--- src/rtl/dmem_pkg.sv ---
// dmem_pkg: shared constants and types for the data-memory arbiter, its
// request checker and data_memory itself.
//   OPC_*          : opcodes understood by data_memory (NOP = idle bus)
//   F3_*           : RV32I load/store fun3 encodings
//   memory_op_type : memory operation kind, shared with data_memory
//   arb_state_t    : arbiter sequencer states
package dmem_pkg;
    localparam logic [6:0] OPC_LOAD  = 7'b0000011;
    localparam logic [6:0] OPC_STORE = 7'b0100011;
    localparam logic [6:0] OPC_NOP   = 7'b0000000;
    localparam logic [2:0] F3_B  = 3'b000;
    localparam logic [2:0] F3_H  = 3'b001;
    localparam logic [2:0] F3_W  = 3'b010;
    localparam logic [2:0] F3_BU = 3'b100;
    localparam logic [2:0] F3_HU = 3'b101;
    typedef enum logic [1:0] {MEM_NOP, MEM_LOAD, MEM_STORE} memory_op_type;
    typedef enum logic [1:0] {IDLE, ACCESS, RESP} arb_state_t;
endpackage

--- src/rtl/dmem_req_check.sv ---
// dmem_req_check: combinational legality check of one load/store request.
//   we    in  : 1 = store, 0 = load
//   addr  in  : byte address
//   fun3  in  : RV32I load/store fun3
//   legal out : request is a supported fun3, naturally aligned and in range
module dmem_req_check
    import dmem_pkg::*;
#(
    parameter int SIZE = 1024
) (
    input  logic        we,
    input  logic [31:0] addr,
    input  logic [2:0]  fun3,
    output logic        legal
);
    logic fun3_ok;
    logic align_ok;
    logic range_ok;

    // Stores have no unsigned variants; loads accept BU/HU as well.
    assign fun3_ok  = (fun3 == F3_B) || (fun3 == F3_H) || (fun3 == F3_W) ||
                      (!we && (fun3 == F3_BU || fun3 == F3_HU));
    assign align_ok = (fun3 == F3_W) ? (addr[1:0] == 2'b00) :
                      (fun3 == F3_H || fun3 == F3_HU) ? !addr[0] : 1'b1;
    assign range_ok = addr < 32'(4 * SIZE);
    assign legal    = fun3_ok && align_ok && range_ok;
endmodule

--- src/rtl/dmem_arbiter.sv ---
// dmem_arbiter: two-port round-robin arbiter and sequencer for data_memory.
//   clk, reset_n          : clock, asynchronous active-low reset
//   req_valid/ready/we    : per-port request handshake and direction
//   req_addr*/fun3_*/wdata*: per-port request payload
//   resp_valid/err/rdata  : registered one-cycle response to the granted port
//   mem_*                 : command bus to data_memory, mem_rdata its data_out
module dmem_arbiter
    import dmem_pkg::*;
#(
    parameter int SIZE = 1024
) (
    input  logic        clk,
    input  logic        reset_n,
    input  logic [1:0]  req_valid,
    output logic [1:0]  req_ready,
    input  logic [1:0]  req_we,
    input  logic [31:0] req_addr0,
    input  logic [31:0] req_addr1,
    input  logic [2:0]  req_fun3_0,
    input  logic [2:0]  req_fun3_1,
    input  logic [31:0] req_wdata0,
    input  logic [31:0] req_wdata1,
    output logic [1:0]  resp_valid,
    output logic        resp_err,
    output logic [31:0] resp_rdata,
    output logic        mem_write,
    output logic        mem_read,
    output logic [31:0] mem_addr,
    output logic [2:0]  mem_fun3,
    output logic [6:0]  mem_opcode,
    output logic [31:0] mem_wdata,
    input  logic [31:0] mem_rdata
);
    arb_state_t  state_q, state_d;
    logic        last_grant_q, last_grant_d;
    logic        grant_q, grant_d;
    logic        we_q, we_d;
    logic        err_q, err_d;
    logic [31:0] addr_q, addr_d;
    logic [31:0] wdata_q, wdata_d;
    logic [31:0] rdata_q, rdata_d;
    logic [2:0]  fun3_q, fun3_d;

    logic        sel;
    logic        hs;
    logic        sel_we;
    logic [31:0] sel_addr;
    logic [31:0] sel_wdata;
    logic [2:0]  sel_fun3;
    logic        legal;

    // On a tie the port not granted last wins; otherwise the lone valid port.
    always_comb begin
        sel       = (req_valid == 2'b11) ? ~last_grant_q : req_valid[1];
        hs        = (state_q == IDLE) && (|req_valid);
        sel_we    = req_we[sel];
        sel_addr  = sel ? req_addr1 : req_addr0;
        sel_fun3  = sel ? req_fun3_1 : req_fun3_0;
        sel_wdata = sel ? req_wdata1 : req_wdata0;
    end

    dmem_req_check #(.SIZE(SIZE)) u_check (
        .we    (sel_we),
        .addr  (sel_addr),
        .fun3  (sel_fun3),
        .legal (legal)
    );

    always_ff @(posedge clk or negedge reset_n) begin
        if (!reset_n) begin
            state_q      <= IDLE;
            last_grant_q <= 1'b1;
            grant_q      <= 1'b0;
            we_q         <= 1'b0;
            err_q        <= 1'b0;
            addr_q       <= '0;
            wdata_q      <= '0;
            rdata_q      <= '0;
            fun3_q       <= '0;
        end else begin
            state_q      <= state_d;
            last_grant_q <= last_grant_d;
            grant_q      <= grant_d;
            we_q         <= we_d;
            err_q        <= err_d;
            addr_q       <= addr_d;
            wdata_q      <= wdata_d;
            rdata_q      <= rdata_d;
            fun3_q       <= fun3_d;
        end
    end

    // Illegal requests skip ACCESS so data_memory never sees them.
    always_comb begin
        state_d = (state_q == IDLE)   ? (hs ? (legal ? ACCESS : RESP) : IDLE) :
                  (state_q == ACCESS) ? RESP : IDLE;
    end

    always_comb begin
        grant_d      = hs ? sel : grant_q;
        we_d         = hs ? sel_we : we_q;
        addr_d       = hs ? sel_addr : addr_q;
        fun3_d       = hs ? sel_fun3 : fun3_q;
        wdata_d      = hs ? sel_wdata : wdata_q;
        err_d        = hs ? !legal : err_q;
        rdata_d      = hs ? 32'd0 : (state_q == ACCESS) ? (we_q ? 32'd0 : mem_rdata) : rdata_q;
        last_grant_d = (state_q == RESP) ? grant_q : last_grant_q;
    end

    always_comb begin
        req_ready  = hs ? (sel ? 2'b10 : 2'b01) : 2'b00;
        mem_write  = (state_q == ACCESS) && we_q;
        mem_read   = (state_q == ACCESS) && !we_q;
        mem_addr   = (state_q == ACCESS) ? addr_q : 32'd0;
        mem_fun3   = (state_q == ACCESS) ? fun3_q : 3'd0;
        mem_wdata  = (state_q == ACCESS) ? wdata_q : 32'd0;
        mem_opcode = (state_q == ACCESS) ? (we_q ? OPC_STORE : OPC_LOAD) : OPC_NOP;
        resp_valid = (state_q == RESP) ? (grant_q ? 2'b10 : 2'b01) : 2'b00;
        resp_err   = (state_q == RESP) && err_q;
        resp_rdata = (state_q == RESP) ? rdata_q : 32'd0;
    end
endmodule
--- config.mk ---
export PLATFORM = asap7
export DESIGN_NAME = dmem_arbiter
export DESIGN_NICKNAME = d
export VERILOG_FILES = /design/src/rtl/dmem_pkg.sv /design/src/rtl/dmem_req_check.sv /design/src/rtl/dmem_arbiter.sv
export SDC_FILE = /design/constraint.sdc
export NUM_CORES = 1
export LEC_CHECK = 0
export BUFFER_PORTS_ARGS = -buffer_cell BUFx2_ASAP7_75t_R
export CORE_MARGIN = 1.5
export CORE_UTILIZATION = 50
export CORNER = TC
export DETAILED_ROUTE_END_ITERATION = 12
export GPL_TIMING_DRIVEN = 0
export PLACE_DENSITY = 0.84
export SLEW_MARGIN = 20
export SYNTH_ARGS = -nofsm -noshare
export SYNTH_HDL_FRONTEND = slang
export SYNTH_SLANG_ARGS = --single-unit
--- constraint.sdc ---
# times in ps, capacitances in fF
create_clock -name clk -period 320 [get_ports clk]
set_clock_uncertainty 5 [all_clocks]
set_input_delay 32 -clock clk [delete_from_list [all_inputs] [get_ports clk]]
set_output_delay 32 -clock clk [all_outputs]
set_load 3 [all_outputs]
# ---- Yosys cells after proc, flatten, opt, wreduce, memory -nomap -nowiden
# Index checks and enable logic that the tools add are counted.
dict set report classes {
  n_shift 0
  muxes 25
  reduce_logical 21
  eq_ne 7
  add_sub_neg 0
  order_cmp 2
  n_bitwise 1
  n_div 0
  mul 0
}
# op count
set op_table {}
lappend op_table {{$mux 32} 8}
lappend op_table {{$lt 32x13->1 const B} 1}
lappend op_table {{$mux 2} 8}
lappend op_table {{$mux 6} 2}
lappend op_table {{$logic_and 1x1->1} 7}
lappend op_table {{$eq 3x3->1 const B} 2}
lappend op_table {{$mux 3} 2}
lappend op_table {{$logic_or 1x1->1} 5}
lappend op_table {{$mux 1} 5}
lappend op_table {{$eq 2x2->1 const B} 2}
lappend op_table {{$logic_not 1->1} 4}
lappend op_table {{$logic_not 2->1} 2}
lappend op_table {{$eq 3x1->1 const B} 1}
lappend op_table {{$eq 3x2->1 const B} 1}
lappend op_table {{$logic_not 3->1} 1}
lappend op_table {{$eq 2x1->1 const B} 1}
lappend op_table {{$lt 1x2->1 const B} 1}
lappend op_table {{$reduce_bool 2->1} 1}
lappend op_table {{$reduce_or 2->1} 1}
lappend op_table {{$not 1->1} 1}
dict set report word_totals {
  latchBits 0
  reg_bits 105
  ram_bits 0
  mem_bits_ro 0
  wordCells 65
  inputBits 172
  output_inout_bits 113
  n_memories 0
}

# ---- Depth between registers and ports, before layout
# Gate-level depths: netlist of the first run.
dict set report logic_depth {
  depth_word 12
  depth_mapped 8
  ltp_nobuf 6
}

# ---- Modules after synthesis
# From an unflattened synthesis of the first run, not the netlist that was laid out.
dict set report unflattened {
  hier_cells 613
  area_unflattened_um2 85.162
}
# module seq_area_each_um2 cells_each area_per_inst_um2 n_inst
set modules_own_cells {}
lappend modules_own_cells {dmem_arbiter 39.803 602 84.010 1}
lappend modules_own_cells {dmem_req_check 0.000 11 1.152 1}

# ---- Least setup slack after synthesis of the first run
# No wires, ideal clock.
dict set report synth_timing {
  kind {flip-flop to flip-flop}
  startpoint {register last_grant_q}
  endpoint {register addr_q[10]}
  setup_ps 25.8
  required_ps 289.2
  arrival_time_ps 254.7
  setup_slack_ps 34.4
  path_stages_with_launch 9
  path_cell_list {DFFASRHQNx1 > INVx3 > AO21x1 > BUFx6f > BUFx3 > BUFx3 > NAND2x1 > OA211x2 > AOI21x1}
}
dict set report synth_via {
  elab_chain_cells 3
}
# element line_no
set synth_lines {}
lappend synth_lines {{start, declared} dmem_arbiter.sv:35} ;# logic last_grant_q, last_grant_d;
lappend synth_lines {{start signal, assigned} dmem_arbiter.sv:82} ;# last_grant_q <= last_grant_d;
lappend synth_lines {{$not 1->1} dmem_arbiter.sv:54} ;# sel = (req_valid == 2'b11) ? ~last_grant_q : req_valid[1];
lappend synth_lines {{$mux 1} dmem_arbiter.sv:54}
lappend synth_lines {{$mux 32} dmem_arbiter.sv:57} ;# sel_addr = sel ? req_addr1 : req_addr0;
lappend synth_lines {{end signal, assigned} dmem_arbiter.sv:86} ;# addr_q <= addr_d;
lappend synth_lines {{end, declared} dmem_arbiter.sv:39} ;# logic [31:0] addr_q, addr_d;
# No other way between the ends.
# A chain may end at the register's enable or synchronous reset.

# ---- Worst setup path after layout of the first run
dict set report layout_timing {
  startpoint {register state_q[0]}
  endpoint {output mem_fun3[2]}
}
dict set report layout_via {
  elab_chain_cells 2
}
# element line_no
set layout_lines {}
lappend layout_lines {{start, declared} dmem_arbiter.sv:34} ;# arb_state_t state_q, state_d;
lappend layout_lines {{start signal, assigned} dmem_arbiter.sv:81} ;# state_q <= state_d;
lappend layout_lines {{$eq 2x1->1} dmem_arbiter.sv:115} ;# mem_fun3 = (state_q == ACCESS) ? fun3_q : 3'd0;
lappend layout_lines {{$mux 3} dmem_arbiter.sv:115}
lappend layout_lines {{end, declared} dmem_arbiter.sv:29} ;# output logic [2:0] mem_fun3,
# No other way between the ends.

==> qor.tcl, run 1 <==
set qor(grt_start_max_net_pins) 38
set qor(layout_common_cells) {BUFx2_ASAP7_75t_R, DFFASRHQNx1_ASAP7_75t_R, TIEHIx1_ASAP7_75t_R, INVx1_ASAP7_75t_R}
set qor(globalRoutem3Util_pct) 24.9
set qor(yosys.area_share.xor_xnor_pct) 0
set qor(synth-main-ff-cell) {DFFASRHQNx1_ASAP7_75t_R}
set qor(power_per_cell_area_nw_per_um2) 7420
set qor(syn_area_per_cell_um2) 0.135
set qor(min_path_type) {input port to flop}
set qor(grt_pass1_wl_um) 4290
set qor(synth-simple-area-share_pct) 19.8
set qor(antenna_diode_count) 0
set qor(yosysWarningCount) 1
set qor(commonest_non_fill_non_tap_cell_in_the_layout) {BUFx2_ASAP7_75t_R}
set qor(overall_global_routing_resource_usage_pct) 12.7
set qor(timing.critical_path.fanout_max) 9
set qor(regToRegSetupSlack_ps) 5
set qor(dp_hpwl_um) 2070
set qor(design_power_total_mw) 1.01
set qor(detailedPlace.worstSlack_ps) 5.97
set qor(timing.setup.critical_path_class) {flop to output port}
set qor(synthDistinctLibCells) 27
set qor(cp_data_arrival_time_ps) 281
set qor(io_pins) 285
set qor(global_route.usage.m4_pct) 7.04
set qor(max_slew.worst_pin.slew_ps) 147
set qor(initial_utilization_pct) 51.5
set qor(ys_seq_elements) 105
set qor(row_count) 48
set qor(first_iter_violations) 187
set qor(setup_violations) 0
set qor(detailed_place.area_um2) 117
set qor(skew_pair_late_insertion_delay_ps) 66
set qor(final_cell_area_um2) 136
set qor(tritoncts_clock_tree) {built}
set qor(start_point_of_the_critical_path) {state_q[0]}
set qor(via_count) 8978
set qor(hold-path-endpoint) {we_q}
set qor(power.leakage_nw) 109
set qor(num-fill-cells) 770
set qor(status) {finished, final reports clean}
set qor(cts.path.max_buffers) 2
set qor(final.setup.worst_slack_ps) 2.44
set qor(synth.cell_area_um2) 88.4
set qor(grt_setup_unrepaired) {yes}
set qor(gr-max-usage-layer) {M3}
set qor(critical_path_cell_list) {INVx2 > NAND2x2 > BUFx6f > BUFx3 > NOR2x1 > BUFx2}
set qor(hold_path_stages) 4
set qor(synth_compound_gate_area_share_pct) 24.8
set qor(layout_stage_area_growth_over_the_synthesis_result_pct) 53.4
set qor(required_time_at_the_endpoint_of_the_critical_path_ps) 283
set qor(timing.critical_path.to_type) {output port}
set qor(core_um2) 171
set qor(final_net_count) 1434
set qor(layout.cells.non_filler) 1363
set qor(dpl.cell_count) 1141
set qor(grt_overflow_total) 0
set qor(length_of_the_first_detailed_routing_pass_in_iterations) 4
set qor(synthAdderAreaFrac_pct) 0
set qor(antenna_violating_nets_post_route) 0
set qor(combinational_family_with_the_most_area_after_synthesis) {compound AO/OA/AOI/OAI gates}
set qor(worstSetupStartpointType) {flop}
set qor(remaining_drcs) 0
set qor(die_x_um) 16.3
set qor(die_h_um) 16.3
set qor(relSlewSlack_pct) 54.1
set qor(globalRoutem2Util_pct) 24.4
set qor(root_driver) {BUFx4_ASAP7_75t_R}
set qor(synth_async_sr_flop_share_pct) 100
set qor(worst_path_largest_cell_delay_ps) 71
set qor(drive_gt1_share_pct) 51.7
set qor(synth_seq_area_share_pct) 45.0
set qor(tritoncts_num_sinks) 105
set qor(r2r.worst_path.cells) 9
set qor(cts_inserted_buffers) 9
set qor(crit-reg2reg-launch) {last_grant_q}
set qor(dr_vias_cell) 6.59
set qor(multiInputGateArea_um2) 39.4
set qor(path_clk_slew_ps) 28
set qor(min_period_ps) 318
set qor(hold_viol) 0
set qor(via_count_of_the_first_global_routing_pass) 8503
set qor(finalSetupTns_ps) 0
set qor(min_period_over_period_pct) 99.2
set qor(cap_viol_max_count) 0
set qor(holdCritStartpoint) {req_we[0]}
set qor(worstReg2RegEnd) {addr_q[20]}
set qor(cp_slowest_cell) {DFFASRHQNx1_ASAP7_75t_R}
set qor(wirelength_um) 2860
set qor(finalWeightedCongestion) 0.575
set qor(slew_viol_final) 0
set qor(wl_per_cell_um) 2.10
set qor(fmax_achieved_ghz) 3.15
set qor(cts_htree_levels) 3
set qor(area_occupied_by_registers_um2) 39.8
set qor(postSynthCellCount) 656
set qor(area_of_the_die_um2) 266
set qor(port_buffers) 280
set qor(max-vdd-ir-drop_mv) 2.79
worst max-delay path: cells and delay by family, from the launching register on:
| kind | cells | cell delay (ps) |
|---|---|---|
| AND/OR/NAND/NOR | 2 | 38 |
| buffers and inverters | 4 | 100 |
| flip-flops | 1 | 71 |
routing by layer:
layer / vias to the layer above / wire (µm)
M7: - / 0
M6: 0 / 0
M5: 0 / 229
M4: 181 / 456
M3: 830 / 1330
M2: 4670 / 842
M1: 3297 / -
final cells by class:
cell class / count / area share [%]
Timing Repair Buffer: 491 / 27.2
Buffer: 57 / 4.00
Tie cell: 109 / 3.52
Clock inverter: 3 / 0.194
Sequential cell: 105 / 29.4
Multi-Input combinational cell: 385 / 29.1
Inverter: 104 / 3.42
Tap cell: 96 / 2.07
Clock buffer: 13 / 1.14
worst max-delay path by stage:
| stage | to | slack (ps) | cells after the start |
|---|---|---|---|
| 2_1_floorplan | addr_q[10] | 34 | 8 |
| 3_3_place_gp | wdata_q[29] | 6 | 8 |
| 3_5_place_dp | wdata_q[29] | 6 | 8 |
| 4_1_cts | req_ready[0] | -1 | 5 |
| 5_1_grt | mem_wdata[15] | -10 | 6 |
| 6_report | mem_fun3[2] | 2 | 6 |
Yosys cell counts, drive strengths merged (2+ instances only):
cell         n  area [µm²]
AO21         7       0.612
OA21        10        1.02
OR3          8       0.700
NOR2        69        6.04
AND2         3       0.262
AO32        32        3.73
NAND2       70        6.12
OA211       68        7.93
OR5          2       0.233
BUF         60        4.55
AND3        36        3.15
AOI21       66        7.70
OR4          7       0.714
DFFASRHQN  105        39.8
AO211        2       0.467
INV        104        4.59
stage by stage:
step                util (%)  hold slack, ps
floorplan                  -           0.332
global placement        67.8            54.4
detailed placement      68.3            44.7
CTS                     77.9           0.361
global route            79.1           0.419
finish                  79.1            2.79
flip-flops by register name, summed over array words and instances (netlist names):
signal	cells
addr_q	32
rdata_q	32
wdata_q	32
fun3_q	3
state_q	2
err_q	1
grant_q	1
last_grant_q	1
we_q	1
logic make-up (layout without fill, tap and decap cells):
family / count (synthesis) / count (layout)
AO/OA/AOI/OAI: 188 / 188
buffers and inverters: 164 / 668
flip-flops: 105 / 105
other: 2 / 109
AND/OR/NAND/NOR: 197 / 197
power breakdown:
group          switching (mW)  internal (mW)  total (mW)
Combinational           0.169          0.172       0.341
Sequential             0.0587          0.384       0.443
Clock                   0.130         0.0928       0.223
Total                   0.358          0.649        1.01
what timing repair did:
action / 4_1_cts / 5_1_grt
setup buffers: 3 / 12
hold buffers: 192 / 2
setup endpoints to repair: 103 / 78
pin swaps: 1 / 2
hold endpoints to repair: 128 / 2
gates resized for setup: 23 / 22
No activity file was read; power rests on OpenSTA's default activity.
==> inputs of run 2 (changes only) <==
Settings changed: BUFFER_PORTS_ARGS -buffer_cell BUFx2_ASAP7_75t_R to -buffer_cell BUFx3_ASAP7_75t_R.
==> run 2 against run 1 <==
Net effect: wire length rose by 2.1%; first-iteration DRC count rose by 9.1%; global-route usage rose by 0.24 points; sequential power barely moved; register-to-register slack improved by 6 ps; flip-flop and latch count did not move; critical path depth did not move; final area rose by 3.4%; hold slack improved by 4.5 ps.
==> qor.tcl, run 2 (synthesis results as in run 1) <==
set qor(row_count) 48 ;# unchanged
set qor(setup_violations) 0 ;# unchanged
set qor(dr_vias_cell) 6.53 ;# -0.82%
set qor(root_driver) {BUFx4_ASAP7_75t_R}
set qor(cp_data_arrival_time_ps) 279 ;# about the same
set qor(worstSetupStartpointType) {flop}
set qor(min_path_type) {input port to flop}
set qor(required_time_at_the_endpoint_of_the_critical_path_ps) 283 ;# about the same
set qor(grt_setup_unrepaired) {yes}
set qor(layout_common_cells) {BUFx3_ASAP7_75t_R, BUFx2_ASAP7_75t_R, DFFASRHQNx1_ASAP7_75t_R, TIEHIx1_ASAP7_75t_R, INVx1_ASAP7_75t_R}
set qor(detailedPlace.worstSlack_ps) 6.42 ;# +0.454 ps
set qor(overall_global_routing_resource_usage_pct) 12.9 ;# +0.24 points
set qor(final.setup.worst_slack_ps) 3.62 ;# +1.18 ps
set qor(drive_gt1_share_pct) 51.8 ;# +0.12 points
set qor(initial_utilization_pct) 51.5 ;# unchanged
set qor(comb_power_share_pct) 33.7 ;# -0.2 points
set qor(antenna_violating_nets_post_route) 0 ;# unchanged
set qor(wl_per_cell_um) 2.14 ;# +2.0%
set qor(area_occupied_by_registers_um2) 39.8 ;# unchanged
set qor(power.share.clock_pct) 22.6 ;# +0.4 points
set qor(min_period_over_period_pct) 98.9 ;# -0.37 points
set qor(skew_pair_late_insertion_delay_ps) 68 ;# +2 ps
set qor(final_net_count) 1435 ;# +0.070%
set qor(relSlewSlack_pct) 78.4 ;# +24 points
set qor(commonest_non_fill_non_tap_cell_in_the_layout) {BUFx3_ASAP7_75t_R}
set qor(critical_path_cell_list) {INVx2 > NAND2x2 > BUFx6f > NOR2x1 > BUFx2 > BUFx3}
set qor(finish.utilization_pct) 81.7 ;# +2.7 points
set qor(grt_pass1_wl_um) 4380 ;# +2.1%
set qor(antenna_diode_count) 0 ;# unchanged
set qor(dp_hpwl_um) 2060 ;# about the same
set qor(length_of_the_first_detailed_routing_pass_in_iterations) 4 ;# unchanged
set qor(min_period_ps) 316 ;# -1.18 ps
set qor(max-vdd-ir-drop_mv) 2.74 ;# -1.8%
set qor(power_per_cell_area_nw_per_um2) 7210 ;# -2.8%
set qor(tritoncts_num_sinks) 105 ;# unchanged
set qor(timing.setup.critical_path_class) {flop to output port}
set qor(die_h_um) 16.3 ;# unchanged
set qor(crit-reg2reg-launch) {last_grant_q}
set qor(finalSetupTns_ps) 0 ;# unchanged
set qor(grt_overflow_total) 0 ;# unchanged
set qor(final_cell_area_um2) 140 ;# +3.4%
set qor(port_buffers) 280 ;# unchanged
set qor(power.leakage_nw) 121 ;# +11%
set qor(layout_top_registers) {addr_q (32), rdata_q (32), wdata_q (32)}
set qor(via_count_of_the_first_global_routing_pass) 8367 ;# -1.6%
set qor(multiInputGateArea_um2) 39.5 ;# +0.15%
set qor(hold_viol) 0 ;# unchanged
set qor(layout_stage_area_growth_over_the_synthesis_result_pct) 58.5
set qor(cap_viol_max_count) 0 ;# unchanged
set qor(core_um2) 171 ;# unchanged
set qor(cts_inserted_buffers) 9 ;# unchanged
set qor(num-fill-cells) 801 ;# +4.0%
set qor(via_count) 8911 ;# -0.75%
set qor(power.internal_uw) 644 ;# -0.65%
set qor(timing.critical_path.fanout_max) 8 ;# -1
set qor(wirelength_um) 2920 ;# +2.1%
set qor(holdCritStartpoint) {req_wdata1[25]}
set qor(detailed_place.area_um2) 120 ;# +2.8%
set qor(first_iter_violations) 204 ;# +9.1%
set qor(grt_start_max_net_pins) 106 ;# +180%
set qor(tritoncts_clock_tree) {built}
set qor(finalWeightedCongestion) 0.573 ;# -0.42%
set qor(cts.path.max_buffers) 2 ;# unchanged
set qor(area_of_the_die_um2) 266 ;# unchanged
set qor(seqPwrFrac_pct) 43.7 ;# -0.3 points
set qor(max_slew.worst_pin.slew_ps) 69.0 ;# -77.8 ps
set qor(power.switching_fraction_pct) 36.2 ;# +0.71 points
set qor(fmax_achieved_ghz) 3.16 ;# +0.37%
set qor(cts_htree_levels) 3 ;# unchanged
set qor(p_switching_uw) 366 ;# +2.4%
set qor(cp_slowest_cell) {DFFASRHQNx1_ASAP7_75t_R}
set qor(start_point_of_the_critical_path) {state_q[0]}
set qor(timing.critical_path.to_type) {output port}
set qor(die_x_um) 16.3 ;# unchanged
set qor(worst_path_largest_cell_delay_ps) 71 ;# about the same
set qor(regToRegSetupSlack_ps) 11 ;# +6 ps
set qor(slew_viol_final) 0 ;# unchanged
set qor(path_clk_slew_ps) 34 ;# +5 ps
set qor(io_pins) 285 ;# unchanged
set qor(remaining_drcs) 0 ;# unchanged
set qor(status) {finished, final reports clean}
[run 2: cell types whose count changed in the layout (fill, tap and decap cells not counted), sizes merged]
cell     change
CKINVDC      +2
BUF          -1
[run 2: path summary, 6_finish.rpt]
kind | endpoint | cells past startpoint
max in group asynchronous | last_grant_q | 4
worst min register to register | addr_q[3] | 1
worst max register to register | addr_q[20] | 8
min in group asynchronous | addr_q[10] | 4
worst min-delay path | wdata_q[25] | 5
worst max-delay path | mem_opcode[5] | 6
[run 2: power groups by stage]
stage               sequential, mW  combinational, mW  clock (mW)
floorplan                    0.446              0.191           0
global placement             0.452              0.274           0
detailed placement           0.453              0.278           0
CTS                          0.441              0.327       0.230
global route                 0.446              0.356       0.240
finish                       0.442              0.340       0.228
[run 2: through the flow]
step / cells / hold slack, ps / total power [mW]
after detailed placement: 1139 / 53.4 / 0.731
after CTS: 1353 / 0.491 / 0.999
final: 1364 / 7.30 / 1.01
after global routing: 1364 / 4.65 / 1.04
after global placement: 1139 / 53.2 / 0.726
after floorplan: 763 / 0.332 / 0.636
[run 2: final cells by class]
cell class                 count  area share [%]
buffer                        56            3.71
clock buffer                  11           0.947
clock inverter                 5           0.666
inverter                     104            3.31
multi-input combinational    385            28.2
sequential                   105            28.4
tap                           96            2.00
tie                          109            3.40
timing repair buffer         493            29.4
[run 2: worst max-delay path: cells and delay by family, from the launching register on]
kind	cells	cell delay (ps)
buffers and inverters	4	92
DFF	1	71
and+or+nand+nor	2	43
[run 2: routing by layer]
layer	track usage [%]	wire, µm	part of all wire (%)
M5	5.93	214	7.3
M7	0	0	0
M2	25.9	876	30
M6	0	0	0
M3	25.6	1390	48
M4	6.06	438	15
[run 2: what timing repair did]
item,4_1_cts,5_1_grt
gates resized for setup,14,28
setup buffers,7,3
cloned,0,2
pin swaps,1,1
endpoints found under the hold margin,100,15
setup endpoints to repair,103,144
hold buffers,195,4
